$ cat config.mk
export PLATFORM = ihp-sg13g2
export DESIGN_NAME = cpu_regfile_mp
export DESIGN_NICKNAME = d
export VERILOG_FILES = /design/src/rtl/cpu_regfile_mp.sv
export SDC_FILE = /design/constraint.sdc
export NUM_CORES = 1
export LEC_CHECK = 0
export BUFFER_PORTS_ARGS = -buffer_cell sg13g2_buf_2
export CORE_MARGIN = 25
export CORE_UTILIZATION = 60
export CTS_BUF_LIST = sg13g2_buf_16
export DETAILED_ROUTE_END_ITERATION = 6
export GPL_TIMING_DRIVEN = 0
export PLACE_DENSITY_LB_ADDON = 0.15
export SLEW_MARGIN = 40
export SYNTH_ARGS = -nofsm -noshare
export SYNTH_HDL_FRONTEND = slang
export SYNTH_SLANG_ARGS = --single-unit
$ cat constraint.sdc
create_clock -name clk_i -period 2.5 [get_ports clk_i]
set_input_delay 0.125 -clock clk_i [delete_from_list [all_inputs] [get_ports clk_i]]
set_output_delay 0.125 -clock clk_i [all_outputs]
set_load 0.02 [all_outputs]
$ cat src/rtl/cpu_regfile_mp.sv
`default_nettype none
// ============================================================================
// Module : cpu_regfile_mp
// Brief  : Multi-port register file: N combinational reads, byte/pair/flag
//          writes committed on the end-of-M-cycle strobe, sticky error flag.
// Rev    : 1.0  initial release
// ============================================================================
module cpu_regfile_mp #(
  parameter  int DATA_W    = 8,
  parameter  int NUM_REGS  = 12,
  parameter  int NUM_RD    = 3,
  parameter  int FLAG_REG  = 6,
  parameter  int FLAG_BITS = 4,
  localparam int IDX_W     = $clog2(NUM_REGS)
) (
  input  logic                       clk_i,
  input  logic                       reset_i,
  input  logic                       commit_i,
  input  logic [NUM_RD*IDX_W-1:0]    rd_idx_i,
  output logic [NUM_RD*DATA_W-1:0]   rd_data_o,
  input  logic                       wr_en_i,
  input  logic [IDX_W-1:0]           wr_idx_i,
  input  logic [DATA_W-1:0]          wr_data_i,
  input  logic [1:0]                 pair_op_i,
  input  logic [IDX_W-1:0]           pair_idx_i,
  input  logic [2*DATA_W-1:0]        pair_data_i,
  output logic [2*DATA_W-1:0]        pair_out_o,
  input  logic                       flag_we_i,
  input  logic [FLAG_BITS-1:0]       flag_data_i,
  output logic [FLAG_BITS-1:0]       flags_o,
  input  logic                       err_clr_i,
  output logic                       err_o
);

  localparam logic [1:0] c_OP_NONE = 2'd0;
  localparam logic [1:0] c_OP_LOAD = 2'd1;
  localparam logic [1:0] c_OP_INC  = 2'd2;
  localparam logic [1:0] c_OP_DEC  = 2'd3;

  // Keeps only the flag bits of FLAG_REG; the low bits are never stored.
  localparam logic [DATA_W-1:0] c_FLAG_MASK = {{FLAG_BITS{1'b1}}, {(DATA_W-FLAG_BITS){1'b0}}};
  localparam logic [2*DATA_W-1:0] c_ONE = {{(2*DATA_W-1){1'b0}}, 1'b1};

  logic [DATA_W-1:0]   reg_q [NUM_REGS];
  logic [DATA_W-1:0]   reg_d [NUM_REGS];
  logic                err_q;
  logic                err_d;

  logic [IDX_W:0]      w_pair_lo_idx;
  logic                w_pair_legal;
  logic                w_pair_act;
  logic                w_pair_err;
  logic                w_overlap;
  logic [DATA_W-1:0]   w_pair_hi;
  logic [DATA_W-1:0]   w_pair_lo;
  logic [2*DATA_W-1:0] w_pair_cur;
  logic [2*DATA_W-1:0] w_pair_new;

  // ---------------------------------------------------------------------------
  // Pair decode and current pair value (also drives pair_out)
  // ---------------------------------------------------------------------------
  assign w_pair_lo_idx = {1'b0, pair_idx_i} + {{IDX_W{1'b0}}, 1'b1};
  assign w_pair_legal  = (pair_idx_i[0] == 1'b0) && (int'(pair_idx_i) < NUM_REGS - 1);
  assign w_pair_act    = (pair_op_i != c_OP_NONE) && w_pair_legal;
  assign w_pair_err    = (pair_op_i != c_OP_NONE) && !w_pair_legal;
  assign w_overlap     = w_pair_act && wr_en_i &&
                         ((wr_idx_i == pair_idx_i) || ({1'b0, wr_idx_i} == w_pair_lo_idx));

  always_comb begin
    w_pair_hi = '0;
    w_pair_lo = '0;
    for (int i = 0; i < NUM_REGS; i++) begin
      if (pair_idx_i == IDX_W'(i)) begin
        w_pair_hi = reg_q[i];
      end
      if (w_pair_lo_idx == (IDX_W+1)'(i)) begin
        w_pair_lo = reg_q[i];
      end
    end
  end

  assign w_pair_cur = {w_pair_hi, w_pair_lo};
  assign pair_out_o = w_pair_cur;

  // Inc/dec wrap naturally at the full pair width, carrying between halves.
  always_comb begin
    w_pair_new = w_pair_cur;
    case (pair_op_i)
      c_OP_LOAD: w_pair_new = pair_data_i;
      c_OP_INC:  w_pair_new = w_pair_cur + c_ONE;
      c_OP_DEC:  w_pair_new = w_pair_cur - c_ONE;
      default:   w_pair_new = w_pair_cur;
    endcase
  end

  // ---------------------------------------------------------------------------
  // Next state: byte write, then pair (wins on overlap), then flag merge
  // ---------------------------------------------------------------------------
  always_comb begin
    reg_d = reg_q;
    err_d = err_q;
    if (commit_i) begin
      for (int i = 0; i < NUM_REGS; i++) begin
        if (wr_en_i && !w_overlap && (wr_idx_i == IDX_W'(i))) begin
          reg_d[i] = wr_data_i;
        end
      end
      for (int i = 0; i < NUM_REGS; i++) begin
        if (w_pair_act && (pair_idx_i == IDX_W'(i))) begin
          reg_d[i] = w_pair_new[2*DATA_W-1 -: DATA_W];
        end
        if (w_pair_act && (w_pair_lo_idx == (IDX_W+1)'(i))) begin
          reg_d[i] = w_pair_new[DATA_W-1:0];
        end
      end
      reg_d[FLAG_REG] = reg_d[FLAG_REG] & c_FLAG_MASK;
      if (flag_we_i) begin
        reg_d[FLAG_REG][DATA_W-1 -: FLAG_BITS] = flag_data_i;
      end
      if (err_clr_i) begin
        err_d = 1'b0;
      end
      if (w_pair_err || w_overlap) begin
        err_d = 1'b1;
      end
    end
  end

  always_ff @(posedge clk_i or posedge reset_i) begin
    if (reset_i) begin
      for (int i = 0; i < NUM_REGS; i++) begin
        reg_q[i] <= '0;
      end
      err_q <= 1'b0;
    end else begin
      for (int i = 0; i < NUM_REGS; i++) begin
        reg_q[i] <= reg_d[i];
      end
      err_q <= err_d;
    end
  end

  // ---------------------------------------------------------------------------
  // Read ports: out-of-range indices return 0
  // ---------------------------------------------------------------------------
  generate
    for (genvar k = 0; k < NUM_RD; k++) begin : g_rd
      logic [IDX_W-1:0]  w_idx;
      logic [DATA_W-1:0] w_data;

      assign w_idx = rd_idx_i[k*IDX_W +: IDX_W];

      always_comb begin
        w_data = '0;
        for (int i = 0; i < NUM_REGS; i++) begin
          if (w_idx == IDX_W'(i)) begin
            w_data = reg_q[i];
          end
        end
      end

      assign rd_data_o[k*DATA_W +: DATA_W] = w_data;
    end
  endgenerate

  assign flags_o = reg_q[FLAG_REG][DATA_W-1 -: FLAG_BITS];
  assign err_o   = err_q;

endmodule
`default_nettype wire

Yosys cells after proc, flatten, opt, wreduce, memory -nomap -nowiden
Index checks and enable logic that the tools add are counted.

Register bits: 93. Bits in latches: 0. Memory bits (writable): 0. Bits in read-only memories: 0. Bits of input ports: 56. Output and inout bits: 45. Logic and storage cells: 268. Memories: 0.

Add/sub/neg operators: 3. Multiply operators: 0. Div/mod/pow operators: 0. Magnitude comparators: 1. Equal/unequal tests: 71. Shifts and indexed selects: 0. Multiplexer cells: 100. Bitwise logic cells: 1. Reductions and logical operators: 79.

Operator list (count): 8-bit two-way mux (96); 4-bit by 3-bit == test with 1-bit output (second input constant) (20); 4-bit == test (second input constant) (20); 16-bit one-hot mux with 3 select lines (1); 1-bit logical AND (42); 4-bit by 2-bit == test with 1-bit output (second input constant) (10); 3-bit nonzero test (11); 2-bit AND reduction (13); 4-bit by 1-bit == test with 1-bit output (second input constant) (5); 5-bit by 3-bit == test with 1-bit output (second input constant) (4); 5-bit by 4-bit == test with 1-bit output (second input constant) (4); 4-bit logical NOT (5); 16-bit by 1-bit adder with 16-bit output (second input constant) (1); 16-bit by 1-bit subtractor with 16-bit output (second input constant) (1); 5-bit by 2-bit == test with 1-bit output (second input constant) (2); 4-bit by 1-bit adder with 5-bit output (second input constant) (1); 4-bit by 5-bit == test with 1-bit output (1); 5-bit by 1-bit == test with 1-bit output (second input constant) (1); 5-bit logical NOT (1); 2-bit == test (second input constant) (2); 4-bit == test (1); 4-bit less-than comparator (second input constant) (1); 4-bit two-way mux (1); 2-bit nonzero test (2); other kinds (6) (9).

Logic depth before layout (Yosys ltp)
Gate-level depths: netlist of the first run.

Depth in word-level cells: 19. Mapped depth: 17. Gate-level depth less buffers: 11.

Worst setup path after synthesis of the first run
No wires, ideal clock.

Path kind: input to register. Start point: input pair_idx_i[0]. End point: register reg_q[69] in the netlist's numbering. Data arrival time: 1.950 ns. Required time: 2.378 ns. Slack: 0.428 ns. Stages on the path: 16. Path through: buf_8 -> nor3_2 -> a22oi_1 -> or2_1 -> buf_1 -> and2_1 -> buf_2 -> inv_2 -> nand4_1 -> buf_4 -> a221oi_1 -> buf_4 -> mux2_1 -> nor4_2 -> a21oi_1 -> mux2_1.

Word-level cells in the longest chain between the ends: 18.

RTL lines: from (decl) (RTL line 25) `input logic [IDX_W-1:0] pair_idx_i,`; 4-bit by 1-bit adder with 5-bit output * (RTL line 62) `assign w_pair_lo_idx = {1'b0, pair_idx_i} + {{IDX_W{1'b0}}, 1'b1};`; 5-bit logical NOT (RTL line 76) `if (w_pair_lo_idx == (IDX_W+1)'(i)) begin`; 8-bit two-way mux (11 in series) (RTL line 76); 8-bit two-way mux * (RTL line 76); named net pair_out_o[0] (RTL line 27) `output logic [2*DATA_W-1:0] pair_out_o,`; 16-bit by 1-bit subtractor with 16-bit output or 16-bit by 1-bit adder with 16-bit output (tied branches) (RTL line 91, 90); 16-bit one-hot mux with 3 select lines * (RTL line 88) `case (pair_op_i)`; 8-bit two-way mux (RTL line 109) `if (w_pair_act && (pair_idx_i == IDX_W'(i))) begin`; 8-bit two-way mux * (RTL line 112) `if (w_pair_act && (w_pair_lo_idx == (IDX_W+1)'(i))) begin`; to (signal, indexed assignment) (RTL line 137) `reg_q[i] <= reg_d[i];`; to (decl) (RTL line 44) `logic [DATA_W-1:0] reg_q [NUM_REGS];`.

Mark *: on every way through the listed nets, which the timed path passes. The rest lies on a longest branch. A chain may end at the register's enable or synchronous reset.

Worst setup path in the final report of the first run
Start point: register reg_q[76] in the netlist's numbering. End point: register reg_q[21] in the netlist's numbering.

Word-level cells in the longest chain between the ends: 14.

RTL lines (RTL line): 8-bit two-way mux, on equally long branches (10 in series) (76, 73); 16-bit by 1-bit subtractor with 16-bit output or 16-bit by 1-bit adder with 16-bit output (tied branches) (91, 90); 16-bit one-hot mux with 3 select lines * (88); 8-bit two-way mux (109); 8-bit two-way mux * (112).

Mark *: on every way between the ends. The rest lies on a longest branch, timed or not.

==> results of run 1 <==
[worst min-delay path, stage by stage]
cell and delay, ns:
buf_2 0.06, o21ai_1 0.08, a21oi_1 0.03
[flip-flops by register name, summed over array words and instances (netlist names)]
signal and flops:
err_o 1, flags_o 4, reg_q 88
[cells in the final DEF (no fill, tap or decap), types with 36 or more instances in the layout]
master    netlist  routed
a21oi_1       106     105
a221oi_1       36      36
a22oi_1       117     117
and2_1         36      36
buf_1         167     272
buf_2          29     131
dfrbpq_1       93      80
inv_1          50      53
mux2_1        111     111
nand2_1       160     160
nand2b_1       44      44
nand3_1        94      94
nor2_1        117     116
nor2b_1        42      42
o21ai_1       157     157
[what timing repair did]
action                                  CTS  global route
hold endpoints to repair                  0             0
resized for setup                        45            55
pin swaps                                15            25
endpoints found under the setup margin   93            90
setup buffers                            22            28
[cell type report]
type	instances	area [um^2]	area share
multi-input cells	1182	12500	0.554
repair buffers	254	2350	0.104
flip-flops and latches	93	4580	0.202
clock inverters	3	16.3	0.000721
clock buffers	17	771	0.0340
inverters	58	348	0.0154
plain buffers	209	2040	0.0901
[through the flow]
| step | cell area [um^2] | total power [mW] | hold slack (ns) | setup slack, ns | instances |
|---|---|---|---|---|---|
| global route | 22700 | 6.96 | 0.0907 | -0.0697 | 1816 |
| detailed placement | 21100 | 5.08 | 0.332 | -0.969 | 1760 |
| global placement | 20200 | 5.00 | 0.328 | -0.145 | 1632 |
| CTS | 22300 | 6.59 | 0.0899 | 0.000544 | 1797 |
| finish | 22700 | 6.80 | 0.111 | -0.0215 | 1816 |
| floorplan | 19500 | 4.11 | 0.261 | 0.428 | 1556 |
[cells by family after synthesis]
group / Yosys count / synth area share
simple gates: 620 / 0.281
compound gates: 428 / 0.222
mux: 125 / 0.131
flops: 93 / 0.234
xor+xnor: 9 / 0.00670
buf+inv: 281 / 0.126
[per-layer routing]
metal	vias to the layer above	share of wire	track usage
Metal4	258	0.21	0.0700
Metal2	6476	0.35	0.382
Metal3	1687	0.42	0.273
Metal1	6093	-	-
Metal5	-	0.028	0.00936
[power breakdown]
| group | internal (mW) | total [mW] | switching [mW] |
|---|---|---|---|
| Clock | 0.984 | 1.47 | 0.484 |
| Combinational | 0.967 | 2.44 | 1.48 |
| Sequential | 2.50 | 2.89 | 0.395 |
| Total | 4.45 | 6.80 | 2.36 |
[path summary, 6_finish.rpt]
path,startpoint,endpoint,slack (ns),cells past startpoint
worst max-delay path,reg_q[76],reg_q[21],-0.02,17
worst min-delay path,flag_data_i[2],flags_o[2],0.11,3
worst max register to register,reg_q[76],reg_q[21],-0.02,17
worst min register to register,err_o,err_o,0.35,3
max in group asynchronous,reset_i,reg_q[31],1.42,6
min in group asynchronous,reset_i,reg_q[27],0.35,3
==> reports/qor.yml, run 1 <==
status: "complete, but fails checks"
violations_in_the_final_reports: "max-fanout violations, negative setup slack"
aggregate_global_routing_overflow: 0
cell_class_contributing_the_biggest_share_of_worst_path_delay: "buffers and inverters"
synth.top_cells.by_count: "buf_1 (167), nand2_1 (160), o21ai_1 (157), a22oi_1 (117), nor2_1 (117)"
area_growth_syn_to_layout_pct: 16.2
fin_skew_ns: 0.00905
cts_root_buf: "buf_16"
critical_path_arrival_ns: 2.62
synth_seq_cells: 93
post-route-worst-setup-slack_ns: -0.0215
cp_cell_sequence: "buf_1 -> mux2_1 -> nand4_1 -> nand3_1 -> nor4_2 -> buf_8 -> inv_4 -> nand4_1 -> buf_4 -> a221oi_1 -> buf_4 -> buf_4 -> mux2_1 -> nor4_2 -> buf_8 -> a21oi_1 -> mux2_1"
achievable-frequency_mhz: 397
floorplan.tapcells: 0
grt_start_max_net_pins: 17
floorplan.rows: 47
portBuffers: 76
required_ns: 2.59
synth.distinct_cells: 38
min_period_over_period: 1.01
postSynthCellCount: 1556
diodes: 0
dr_total_vias: 14500
detail_route.wirelength.metal2_mm: 25.6
synth.largest_area_cell: "dfrbpq_1"
fanout_violations: 1
timing.final.crit_period_ns: 2.52
fp.dieW_um: 230
metal3_wl_mm: 31.0
total_leakage_power_nw: 723
clock_latency_ns: 0.22
wl_per_cell_um: 40.8
clk_pin_slew_ns: 0.02
synth_area_leaders: "dfrbpq_1 (23%), mux2_1 (10%), o21ai_1 (7.3%)"
power.density_mw_per_mm2: 300
detail_route.iter0.violations: 2156
clock-sinks: 93
crit_path_top_delay_cell: "buf_1"
start_kind: "register"
nFillCells: 1606
drtAntennaViolNets: 0
postRouteWirelength_mm: 74.1
vias_per_cell: 7.99
clock_tree.htree_level_count: 4
hold_viol_final: 0
syn-num-nets: 1612
crit_fanout: 8
maxCapViolations: 0
yosysMostFrequentCell: "buf_1"
tritoncts: "built"
worst_setup_path_type: "reg2reg"
residual_drc: 0
tightestPinTransition_ns: 0.364
die_area_mm2: 0.0530
cts.hold.buffers_added: 0
netlist_area_before_placement_mm2: 0.0195
die_y_um: 230
cp_num_buf_inv: 7
main_synth_ff_type: "dfrbpq_1"
dr.pass1.iters: 6
syn-mean-instance-area_um2: 12.5
yosys_warnings: 1
slew-limit-headroom: 0.855
cts_inserted_buffers: 17
synth_seq_area_share: 0.234
antenna_violations_before_repair: 0
place.detailed.hpwl_mm: 56.5
final_util: 0.710
final_nets: 1871
metal4_length_mm: 15.4
io-pin-count: 101
all_layer_gr_usage: 0.179
hold_path.class: "in2reg"
slowest_stage_delay_cp_ns: 0.24
maxSlewViolCount: 0
via_count_of_the_first_global_routing_pass: 12900
timing.critical_path.to_type: "register"
grt_first_pass_wirelength_mm: 103
netlist.area_leader.share: 0.234
placeableCoreArea_mm2: 0.0319
gpl.final_weighted_congestion: 0.670
final_layout_size_suffix_gt1_frac: 0.140
floorplan.initialDensity: 0.611
max-clock-path-buffers: 2
finalSetupViolCount: 5
power.ir.vdd_worst_v: 0.00858
setup_total_negative_slack_ns: -0.0448
No activity file was read; power rests on OpenSTA's default activity.
==> run 2: changes to the inputs <==
Settings changed: TNS_END_PERCENT set to 30.
==> run 2 against run 1 <==
Effect of this change:
- critical endpoint is now flags_o[1]
- largest cell class unchanged
- the flow still finishes with violations (max-fanout violations, negative setup slack)
- hold slack barely moved
- sequential power about the same
- sequential share of layout area about the same
- clock power about the same
- total power increased by 0.10%
- combinational power is essentially flat
- register-to-register slack improved by 0.02 ns
- first-iteration DRC count is 2.9% lower
- critical path type unchanged
- flip-flop and latch count unchanged
==> reports/qor.yml, run 2 (synthesis gave the netlist of run 1 again) <==
status: "complete, but fails checks"  # unchanged
violations_in_the_final_reports: "max-fanout violations, negative setup slack"  # unchanged
dr_total_vias: 14500  # about the same
clock-sinks: 93  # unchanged
all_layer_gr_usage: 0.179  # about the same
place.detailed.hpwl_mm: 56.5  # unchanged
multiInputGateArea_mm2: 0.0126  # was 0.0125 mm^2
timing.critical_path.to_type: "register"  # unchanged
residual_drc: 0  # unchanged
cts_inserted_buffers: 17  # unchanged
finalSetupViolCount: 1  # was 5
clk_pin_slew_ns: 0.02  # about the same
antenna_violations_before_repair: 0  # unchanged
registers.top_by_ff_count: "reg_q"  # unchanged
maxCapViolations: 0  # unchanged
min_period_over_period: 1.00  # was 1.01
wl_per_cell_um: 40.9  # was 40.8 um
crit_fanout: 8  # unchanged
tightestPinTransition_ns: 0.353  # was 0.364 ns
cp_cell_sequence: "buf_1 -> mux2_1 -> nand4_1 -> nand3_1 -> nor4_2 -> buf_8 -> inv_4 -> nand4_1 -> buf_4 -> a221oi_1 -> buf_4 -> buf_4 -> a21o_1 -> nand4_1 -> buf_2 -> a221oi_1 -> nor2_1"  # was buf_1 -> mux2_1 -> nand4_1 -> nand3_1 -> nor4_2 -> buf_8 -> inv_4 -> nand4_1 -> buf_4 -> a221oi_1 -> buf_4 -> buf_4 -> mux2_1 -> nor4_2 -> buf_8 -> a21oi_1 -> mux2_1
final_util: 0.710  # about the same
cts_root_buf: "buf_16"  # unchanged
worst_setup_path_type: "reg2reg"  # unchanged
clock_power_share: 0.216  # about the same
metal3_wl_mm: 31.0  # about the same
nFillCells: 1607  # was 1606
metal4_length_mm: 15.5  # was 15.4 mm
placement.cell_area_mm2: 0.0211  # unchanged
metal2_use_gr: 0.383  # was 0.382
hold_path.class: "in2reg"  # unchanged
slowest_stage_delay_cp_ns: 0.24  # about the same
area_growth_syn_to_layout_pct: 16.2  # about the same
detail_route.iter0.violations: 2093  # was 2156
die_area_mm2: 0.0530  # unchanged
cp_num_buf_inv: 7  # unchanged
finish.instance_area_mm2: 0.0227  # about the same
die_y_um: 230  # unchanged
detail_route.wirelength.metal2_mm: 25.5  # was 25.6 mm
gpl.final_weighted_congestion: 0.670  # unchanged
combinationalPowerShare: 0.359  # about the same
tritoncts: "built"  # unchanged
largest_register_ffs: 88  # unchanged
drtAntennaViolNets: 0  # unchanged
gr-usage-metal4: 0.0670  # was 0.0700
grt_first_pass_wirelength_mm: 103  # about the same
crit_path_top_delay_cell: "buf_1"  # unchanged
layout.cells.most_common: "buf_1"  # unchanged
via_count_of_the_first_global_routing_pass: 12900  # about the same
layout_common_cells: "buf_1 (272), nand2_1 (160), o21ai_1 (157)"  # unchanged
timing.final.crit_period_ns: 2.50  # was 2.52 ns
required_ns: 2.59  # about the same
grt_most_used_layer: "Metal2"  # unchanged
slew-limit-headroom: 0.859  # was 0.855
cell_internal_pwr_mw: 4.45  # about the same
start_kind: "register"  # unchanged
placeableCoreArea_mm2: 0.0319  # unchanged
portBuffers: 76  # unchanged
power.density_mw_per_mm2: 301  # was 300 mW/mm^2
total_leakage_power_nw: 723  # about the same
grt_start_max_net_pins: 17  # unchanged
fanout_violations: 1  # unchanged
post-route-worst-setup-slack_ns: -0.00112  # was -0.0215 ns
maxSlewViolCount: 0  # unchanged
final_nets: 1870  # was 1871
floorplan.initialDensity: 0.611  # unchanged
dr.pass1.iters: 5  # was 6
final_layout_size_suffix_gt1_frac: 0.140  # about the same
postRouteWirelength_mm: 74.2  # was 74.1 mm
clock_latency_ns: 0.23  # was 0.22 ns
aggregate_global_routing_overflow: 0  # unchanged
hold_viol_final: 0  # unchanged
fp.dieW_um: 230  # unchanged
achievable-frequency_mhz: 400  # was 397 MHz
sw_frac_of_total: 0.347  # was 0.346
seqPwrFrac: 0.425  # about the same
clock_tree.htree_level_count: 4  # unchanged
power.ir.vdd_worst_v: 0.00867  # was 0.00858 V
diodes: 0  # unchanged
netSwitchingPower_mw: 2.36  # about the same
floorplan.tapcells: 0  # unchanged
fin_skew_ns: 0.0155  # was 0.00905 ns
critical_path_arrival_ns: 2.59  # was 2.62 ns
max-clock-path-buffers: 2  # unchanged
cts.hold.buffers_added: 0  # unchanged
vias_per_cell: 8.01  # was 7.99
cell_class_contributing_the_biggest_share_of_worst_path_delay: "buffers and inverters"  # unchanged
grt.metal3_usage: 0.273  # about the same
regArea_mm2: 0.00458  # unchanged
io-pin-count: 101  # unchanged
floorplan.rows: 47  # unchanged
## run 2: worst reg2reg max path: cells and delay by family (launching register included)
| kind | cells | stage delay [ns] |
|---|---|---|
| flops | 1 | 0.16 |
| mux | 1 | 0.17 |
| compound gates | 3 | 0.50 |
| simple gates | 6 | 0.64 |
| buf+inv | 7 | 0.89 |
## run 2: per-layer routing
| layer | part of all wire | vias to the layer above |
|---|---|---|
| Metal1 | - | 6096 |
| Metal2 | 0.34 | 6450 |
| Metal3 | 0.42 | 1713 |
| Metal4 | 0.21 | 281 |
| Metal5 | 0.030 | - |
## run 2: final cells by class
cell class	instances	share of cell area
Buffer	208	0.0899
Clock buffer	17	0.0340
Clock inverter	3	0.000721
Inverter	58	0.0152
Multi-Input combinational cell	1182	0.554
Sequential cell	93	0.202
Timing Repair Buffer	254	0.104
## run 2: final timing paths
check                                from    endpoint  slack [ns]  cells past startpoint
max                             reg_q[76]  flags_o[1]      -0.001                     17
min                        flag_data_i[2]  flags_o[2]        0.11                      3
max reg2reg                     reg_q[76]  flags_o[1]      -0.001                     17
min reg2reg                         err_o       err_o        0.35                      3
max in group asynchronous         reset_i   reg_q[31]        1.45                      6
min in group asynchronous         reset_i   reg_q[27]        0.33                      3
## run 2: power by group through the flow
stage | Sequential (mW) | Combinational, mW | Clock, mW
after floorplan | 2.60 | 1.51 | 0
after global placement | 2.75 | 2.25 | 0
after detailed placement | 2.74 | 2.33 | 0
after CTS | 2.76 | 2.37 | 1.46
after global routing | 2.89 | 2.56 | 1.51
final | 2.89 | 2.45 | 1.47
## run 2: through the flow
stage	hold WS, ns	setup slack [ns]	instances	TNS, ns	power, mW
after floorplan	0.261	0.428	1556	0	4.11
after global placement	0.328	-0.145	1632	-9.68	5.00
final	0.112	-0.00112	1815	-0.00112	6.81
after CTS	0.0899	-0.0356	1798	-0.0438	6.59
after global routing	0.0844	-0.0829	1815	-0.997	6.97
after detailed placement	0.332	-0.969	1760	-65.55	5.08
## run 2: what timing repair did
action	in CTS	in global routing
gates cloned	0	0
pin swaps	15	26
setup endpoints to repair	93	90
setup buffers	22	28
gates resized for setup	43	54
